`config.mk`:
```
export PLATFORM = asap7
export DESIGN_NAME = ram_arbiter
export DESIGN_NICKNAME = d
export VERILOG_FILES = /design/src/rtl/ram_arbiter_pkg.sv /design/src/rtl/ram_arbiter_rr_arbiter2.sv /design/src/rtl/ram_arbiter.sv
export SDC_FILE = /design/constraint.sdc
export NUM_CORES = 1
export LEC_CHECK = 0
export BUFFER_PORTS_ARGS = -buffer_cell BUFx2_ASAP7_75t_R
export CAP_MARGIN = 20
export CORE_AREA = 1 1 7.9 8.1
export CORNER = BC
export CTS_BUF_LIST = BUFx8_ASAP7_75t_R
export DETAILED_ROUTE_END_ITERATION = 16
export DIE_AREA = 0 0 8.9 9.1
export GPL_TIMING_DRIVEN = 0
export PLACE_DENSITY = 0.85
export SLEW_MARGIN = 20
export SYNTH_ARGS = -nofsm -noshare
export SYNTH_HDL_FRONTEND = slang
export SYNTH_SLANG_ARGS = --single-unit
export TNS_END_PERCENT = 30
```
`constraint.sdc`:
```
# times in ps, capacitances in fF
create_clock -name clk_i -period 222 [get_ports clk_i]
set_input_delay 11.1 -clock clk_i [delete_from_list [all_inputs] [get_ports clk_i]]
set_output_delay 11.1 -clock clk_i [all_outputs]
set_load 1 [all_outputs]
```
`src/rtl/ram_arbiter_pkg.sv`:
```
// Shared definitions for the two-port RAM arbiter: FSM state encodings,
// port identifiers and the default RAM geometry.
package ram_arbiter_pkg;

  localparam int AW_DEF = 5;
  localparam int DW_DEF = 8;

  typedef enum logic [1:0] {
    ST_IDLE    = 2'd0,
    ST_ACCESS  = 2'd1,
    ST_CAPTURE = 2'd2,
    ST_DONE    = 2'd3
  } state_e;

  typedef enum logic {
    PORT0 = 1'b0,
    PORT1 = 1'b1
  } port_e;

endpackage

```
`src/rtl/ram_arbiter_rr_arbiter2.sv`:
```
// Two-requester round-robin grant. Holds the last-served pointer, which
// moves to the winner whenever the grant is taken.
module rr_arbiter2
  import ram_arbiter_pkg::*;
(
  input  logic  clk_i,
  input  logic  rst_i,
  input  logic  req0_i,
  input  logic  req1_i,
  input  logic  take_i,
  output logic  valid_o,
  output port_e sel_o
);

  port_e last_q;
  port_e last_d;

  always_comb begin
    valid_o = req0_i | req1_i;
    if (req0_i && req1_i) begin
      sel_o = (last_q == PORT1) ? PORT0 : PORT1;
    end else if (req1_i) begin
      sel_o = PORT1;
    end else begin
      sel_o = PORT0;
    end

    last_d = last_q;
    if (take_i && valid_o) begin
      last_d = sel_o;
    end
  end

  // Pointer resets to port 1 so port 0 wins the first tie.
  always_ff @(posedge clk_i) begin
    if (rst_i) begin
      last_q <= PORT1;
    end else begin
      last_q <= last_d;
    end
  end

endmodule

```
`src/rtl/ram_arbiter.sv`:
```
// Shares one single-port synchronous RAM between a CPU port and a loader
// port. One transaction every four cycles; all outputs are registered.
//
// state      | meaning
// IDLE       | wait for a request, latch the winner's command
// ACCESS     | drive the latched command to the RAM, owner's gnt high
// CAPTURE    | RAM read data valid, register it into the owner's dout
// DONE       | owner's done pulse
module ram_arbiter
  import ram_arbiter_pkg::*;
#(
  parameter int AW = AW_DEF,
  parameter int DW = DW_DEF
) (
  input  logic          clk_i,
  input  logic          rst_i,
  input  logic          req0_i,
  input  logic          we0_i,
  input  logic [AW-1:0] addr0_i,
  input  logic [DW-1:0] din0_i,
  input  logic          req1_i,
  input  logic          we1_i,
  input  logic [AW-1:0] addr1_i,
  input  logic [DW-1:0] din1_i,
  output logic          gnt0_o,
  output logic          gnt1_o,
  output logic          done0_o,
  output logic          done1_o,
  output logic [DW-1:0] dout0_o,
  output logic [DW-1:0] dout1_o,
  output logic          ram_wen_o,
  output logic [AW-1:0] ram_addr_o,
  output logic [DW-1:0] ram_din_o,
  input  logic [DW-1:0] ram_dout_i
);

  state_e        state_q,  state_d;
  port_e         owner_q,  owner_d;
  logic          we_q,     we_d;
  logic [AW-1:0] addr_q,   addr_d;
  logic [DW-1:0] din_q,    din_d;
  logic          gnt0_q,   gnt0_d;
  logic          gnt1_q,   gnt1_d;
  logic          done0_q,  done0_d;
  logic          done1_q,  done1_d;
  logic          wen_q,    wen_d;
  logic [DW-1:0] dout0_q,  dout0_d;
  logic [DW-1:0] dout1_q,  dout1_d;

  logic  arb_valid;
  port_e arb_sel;
  logic  arb_take;

  assign arb_take = (state_q == ST_IDLE);

  rr_arbiter2 u_rr (
    .clk_i   (clk_i),
    .rst_i   (rst_i),
    .req0_i  (req0_i),
    .req1_i  (req1_i),
    .take_i  (arb_take),
    .valid_o (arb_valid),
    .sel_o   (arb_sel)
  );

  always_comb begin
    state_d = state_q;
    owner_d = owner_q;
    we_d    = we_q;
    addr_d  = addr_q;
    din_d   = din_q;
    gnt0_d  = 1'b0;
    gnt1_d  = 1'b0;
    done0_d = 1'b0;
    done1_d = 1'b0;
    wen_d   = 1'b0;
    dout0_d = dout0_q;
    dout1_d = dout1_q;

    unique case (state_q)
      ST_IDLE: begin
        if (arb_valid) begin
          state_d = ST_ACCESS;
          owner_d = arb_sel;
          if (arb_sel == PORT1) begin
            we_d   = we1_i;
            addr_d = addr1_i;
            din_d  = din1_i;
            gnt1_d = 1'b1;
            wen_d  = we1_i;
          end else begin
            we_d   = we0_i;
            addr_d = addr0_i;
            din_d  = din0_i;
            gnt0_d = 1'b1;
            wen_d  = we0_i;
          end
        end
      end
      ST_ACCESS: begin
        state_d = ST_CAPTURE;
      end
      ST_CAPTURE: begin
        state_d = ST_DONE;
        if (owner_q == PORT1) begin
          done1_d = 1'b1;
          if (!we_q) dout1_d = ram_dout_i;
        end else begin
          done0_d = 1'b1;
          if (!we_q) dout0_d = ram_dout_i;
        end
      end
      ST_DONE: begin
        state_d = ST_IDLE;
      end
      default: begin
        state_d = ST_IDLE;
      end
    endcase
  end

  always_ff @(posedge clk_i) begin
    if (rst_i) begin
      state_q <= ST_IDLE;
      owner_q <= PORT0;
      we_q    <= 1'b0;
      addr_q  <= '0;
      din_q   <= '0;
      gnt0_q  <= 1'b0;
      gnt1_q  <= 1'b0;
      done0_q <= 1'b0;
      done1_q <= 1'b0;
      wen_q   <= 1'b0;
      dout0_q <= '0;
      dout1_q <= '0;
    end else begin
      state_q <= state_d;
      owner_q <= owner_d;
      we_q    <= we_d;
      addr_q  <= addr_d;
      din_q   <= din_d;
      gnt0_q  <= gnt0_d;
      gnt1_q  <= gnt1_d;
      done0_q <= done0_d;
      done1_q <= done1_d;
      wen_q   <= wen_d;
      dout0_q <= dout0_d;
      dout1_q <= dout1_d;
    end
  end

  // Reset arriving in the ACCESS cycle must kill the write at that same edge,
  // so the registered enable is qualified by the reset input.
  assign ram_wen_o  = wen_q & ~rst_i;
  assign ram_addr_o = addr_q;
  assign ram_din_o  = din_q;
  assign gnt0_o     = gnt0_q;
  assign gnt1_o     = gnt1_q;
  assign done0_o    = done0_q;
  assign done1_o    = done1_q;
  assign dout0_o    = dout0_q;
  assign dout1_o    = dout1_q;

endmodule

```
* Word level (Yosys, flattened, before mapping)
Index checks and enable logic that the tools add are counted.
** Operators by class
- Equality and inequality tests :: 4
- Mux-type cells :: 12
- Bitwise gates (word level) :: 8
- Reductions and logical operators :: 8
** Operators with widths (number)
- $mux 1 :: 8
- $mux 8 :: 1
- $pmux 2 s4 :: 1
- $not 1->1 :: 6
- $reduce_and 3->1 :: 2
- $mux 5 :: 1
- $eq 2x2->1 const B :: 2
- $reduce_or 3->1 :: 1
- $eq 2x1->1 const B :: 1
- $logic_and 1x1->1 :: 2
- $logic_not 2->1 :: 1
- $mux 2 :: 1
- $ne 2x2->1 const B :: 1
- $reduce_and 2->1 :: 1
- $reduce_or 2->1 :: 1
- $and 1x1->1 :: 1
- $or 1x1->1 :: 1
** Word-level totals
- Register bits :: 39
- Output and inout port bits :: 34

* Longest topological paths before layout
- Depth after elaboration :: 3
- Mapped depth :: 6

* Hierarchy
From an unflattened synthesis, not the netlist that was laid out.
** Second synthesis, totals
- Cells, all modules :: 172
- Area total of the unflattened synthesis :: 23.824 µm²
** By module, submodules not included
- ram_arbiter :: instances 1, cells each 163, area each 22.891 µm²
- rr_arbiter2 :: instances 1, cells each 9, area each 0.933 µm²

* Worst setup path after synthesis
No wires, ideal clock.
- Path type :: reg-to-reg
- From :: reg state_q[0]
- To :: reg dout0_q[6] (netlist: dout0_o[6])
- Library setup time :: 15.2 ps
- Arrival :: 138.6 ps
- Required time :: 206.8 ps
- Path slack :: 68.2 ps
- Stages on the path, launching flop included :: 7
- Path buffers :: 2
- Period minus slack after synthesis :: 153.8 ps
- Path through :: DFFHQNx1 -> INVx2 -> OR4x1 -> BUFx6f -> BUFx12f -> NAND2x1 -> OA211x2
** Between the ends
- Word-level cells in the longest chain between the ends :: 2
** RTL lines
- start: declaration :: line ram_arbiter.sv:37 : state_e state_q, state_d;
- start signal: assignment :: line ram_arbiter.sv:137 : state_q <= state_d;
- $eq 2x2->1 :: line ram_arbiter.sv:80 : unique case (state_q)
- $reduce_and 3->1 (no line)
- end signal: assignment :: line ram_arbiter.sv:147 : dout0_q <= dout0_d;
- end: declaration :: line ram_arbiter.sv:47 : logic [DW-1:0] dout0_q, dout0_d;
Every way passes these cells.
A chain may end at the register's enable or synchronous reset.

* Final worst setup path
- From :: reg state_q[1]
- To :: reg addr_q[0] (netlist: ram_addr_o[0])
** Between the ends
- Word-level cells in the longest chain between the ends :: 2
** RTL lines
- $logic_not 2->1 :: line ram_arbiter.sv:80
- $reduce_and 2->1 (no line)
- end signal: assignment :: line ram_arbiter.sv:140 : addr_q <= addr_d;
- end: declaration :: line ram_arbiter.sv:40 : logic [AW-1:0] addr_q, addr_d;
Every way passes these cells.

==> impl_metrics.csv <==
group,metric,value,unit
outcome,status,"finished, final reports clean",
final_layout,n_fill_cell,269,
power,powerDensity,20000,nW/µm²
route,first_pass_iters,4,
final_layout,layout.cells.non_filler,333,
placed_design,gp_congestion,0.517,
critical_path,startpoint_type,"flip-flop",
clock_tree,cts_made_buffers,5,
sta,timing.fmax,6290,MHz
synth,synthCells,189,
route,ant_nets,0,
grt,m2_usage,15.3,%
grt,grt_pass1_vias,1967,
placed_design,dp_cells,314,
final_layout,drive_gt1_share,50.9,%
route,via_per_inst,5.80,
clock_tree,cts_root_buf,"BUFx8",
critical_path,crit_start,"state_q[1]",
route,drt_iter0_drc,31,
power,ir_worst_vdd,5.11,mV
synth,synth_cell_type_count,21,
run,cap_viol_max_count,0,
floorplanning,initial_core_util,51.3,%
sta,maxSlewHeadroom,86.8,%
worst_hold_path,min_from,"addr0_i[3]",
critical_path,slowest_stage,"DFFHQNx1",
sta,fin_skew,2.06,ps
clock_tree,cts_buffer_depth,2,
worst_hold_path,hp-class,"in -> reg",
clock_tree,cts_setup_buffers,0,
clock_tree,cts_resized,0,
sta,report.final.slew_viol_count,0,
clock_tree,h-tree-depth,2,
clock_tree,cts_tree,"built",
floorplanning,die_w,8.90,µm
route,drc,0,
floorplanning,rows,26,
sta,rsz0062_at_grt,"false",
critical_path,cp_cell_sequence,"AND2x2, AND3x1, BUFx2, AO22x1",
synth,ys_warn_count,1,
final_layout,final_cell_mix,"BUFx2, INVx1, DFFHQNx1",
critical_path,worstPathMaxFanout,10,
grt,track_usage,7.92,%
critical_path,reg2reg_depth,4,
final_layout,area_delta_synth_final,35.7,%
synth,synth.avg_cell_area,0.131,µm²
power,internal_power,507,µW
route,route.m4.wl,75,µm
critical_path,cp-end-kind,"flip-flop",
critical_path,cp.required,251,ps
critical_path,arrival,188,ps
critical_path,max_stage_delay,51,ps
sta,min_period,159,ps
clock_tree,clk_latency,36,ps
clock_tree,cts_sinks,39,
critical_path,path_class,"reg -> reg",
critical_path,critical_path_depth,4,
final_layout,final_common_cell,"BUFx2",
grt,grt_pass1_wl,809,µm
power,seq_power_share,46.8,%
placed_design,io_buffers,73,
final_layout,finalNetCount,320,
grt,gr-usage-m4,5.40,%
critical_path,endpoint,"ram_addr_o[0]",
sta,period_share,71.6,%
grt,grt_overflow,0,
floorplanning,die_y,9.10,µm
critical_path,rr_endpoint,"ram_addr_o[0]",
clock_tree,clkTransAtPathRegs,13,ps
power,p_sw,165,µW
floorplanning,die_area,81.0,µm²
sta,finalHoldViolations,0,
synth,synth-seq-cells,39,
floorplanning,num_io_pins,74,
sta,fin_setup_tns,0,ps
grt,use_m3,15.2,%
route,wl_m3,216,µm
route,routedWlPerCell,1.49,µm
critical_path,r2r-start,"state_q[1]",
critical_path,reg2reg_setup_slack,63,ps
grt,grt_max_degree,13,
power,pwr-share-clk,32.3,%
floorplanning,coreArea,48.1,µm²
power,p_comb_share,20.9,%
synth,ys_seq_area_share,46.0,%
critical_path,cp_top_family,"simple AND/OR/NAND/NOR gates",
critical_path,crit_buf_inv,1,
route,vias,1933,
sta,worst_slew_pin_slew,42.2,ps
placed_design,hpwlAfterDp,379,µm
sta,setup_viol,0,
route,wirelength,497,µm
power,p_sw_share,24.5,%
grt,grt_most_used_layer,"M2",
synth,synth_nets,229,
final_layout,diodes,0,
route,wl_m2,181,µm
power,leakage,20.8,nW
synth,synth_area,24.7,µm²
sequential cells by signal (all words and copies together) (netlist names):
signal / flops
ram_din_o: 8
dout0_o: 8
done0_o: 1
gnt0_o: 1
u_rr.last_q: 1
done1_o: 1
wen_q: 1
owner_q: 1
ram_addr_o: 5
state_q: 2
gnt1_o: 1
dout1_o: 8
we_q: 1
synth_stat cells:
| master | count | share of area (%) |
|---|---|---|
| INVx1 | 42 | 7.4 |
| DFFHQNx1 | 39 | 46 |
| OA211x2 | 30 | 14 |
| AO21x1 | 16 | 5.7 |
| NAND2x1 | 16 | 5.7 |
| AO22x1 | 14 | 7.4 |
| BUFx2 | 6 | 1.8 |
| AND2x2 | 5 | 1.8 |
| AND3x1 | 4 | 1.4 |
| OR4x1 | 3 | 1.2 |
| BUFx12f | 2 | 2.1 |
| BUFx3 | 2 | 0.71 |
| BUFx6f | 2 | 1.2 |
| AO32x1 | 1 | 0.47 |
| AOI21x1 | 1 | 0.47 |
| INVx2 | 1 | 0.24 |
| NOR2x1 | 1 | 0.35 |
| OA21x2 | 1 | 0.41 |
| OAI21x1 | 1 | 0.47 |
| OR2x2 | 1 | 0.35 |
| XOR2x2 | 1 | 0.65 |
kinds of logic after synthesis:
kind of cell              synth area share [%]
AOI/OAI and AO/OA                         29.1
xor gates and xnor gates                 0.649
buffers and inverters                     13.5
DFF                                       46.0
and+or+nand+nor                           10.8
metal layers:
| layer | vias to the layer above | share of wire [%] |
|---|---|---|
| M2 | 968 | 36 |
| M1 | 813 | - |
| M4 | 28 | 15 |
| M6 | 0 | 0 |
| M3 | 124 | 43 |
| M5 | 0 | 4.8 |
| M7 | - | 0 |
power groups by stage:
stage,clock network [mW],registers [mW],logic [mW]
floorplan,0,0.321,0.0914
global placement,0,0.322,0.135
detailed placement,0,0.322,0.136
CTS,0.220,0.314,0.140
global route,0.228,0.315,0.148
finish,0.217,0.314,0.140
metrics by stage:
stage / power (mW) / util, % / hold WS, ps / cell area, µm² / setup WS (ps)
global route: 0.691 / 69.7 / 0.128 / 33.5 / 57.7
floorplan: 0.412 / - / 13.1 / 24.7 / 68.2
detailed placement: 0.458 / 65.5 / 31.7 / 31.6 / 60.1
global placement: 0.457 / 65.5 / 31.3 / 31.6 / 60.9
CTS: 0.675 / 69.4 / 0.00274 / 33.4 / 63.2
finish: 0.672 / 69.7 / 0.663 / 33.5 / 63.0
how the worst min path moves through the flow:
stage | end | slack [ps] | cells after the start
detailed placement | u_rr.last_q | 32 | 2
global placement | u_rr.last_q | 31 | 2
global route | ram_din_o[3] | 0.1 | 3
floorplan | u_rr.last_q | 13 | 1
finish | ram_addr_o[3] | 0.7 | 3
CTS | ram_din_o[1] | 0.003 | 3
cell type report:
class / count / area (µm²) / share of cell area [%]
Sequential cell: 39 / 11.4 / 33.9
Multi-Input combinational cell: 95 / 10.0 / 29.9
Timing Repair Buffer: 84 / 6.12 / 18.3
Inverter: 43 / 1.90 / 5.65
Tap cell: 52 / 1.52 / 4.52
Buffer: 12 / 1.43 / 4.26
Clock buffer: 6 / 1.05 / 3.13
Clock inverter: 2 / 0.131 / 0.391
repair_timing:
item,4_1_cts,5_1_grt
hold buffers,9,2
endpoints found under the hold margin,18,2
setup endpoints to repair,0,0
worst reg2reg max path, stage by stage (launching register included):
cell	delay [ps]
DFFHQNx1	51
AND2x2	25
AND3x1	31
BUFx2	26
AO22x1	19
Power figures use the tool's default switching activity.
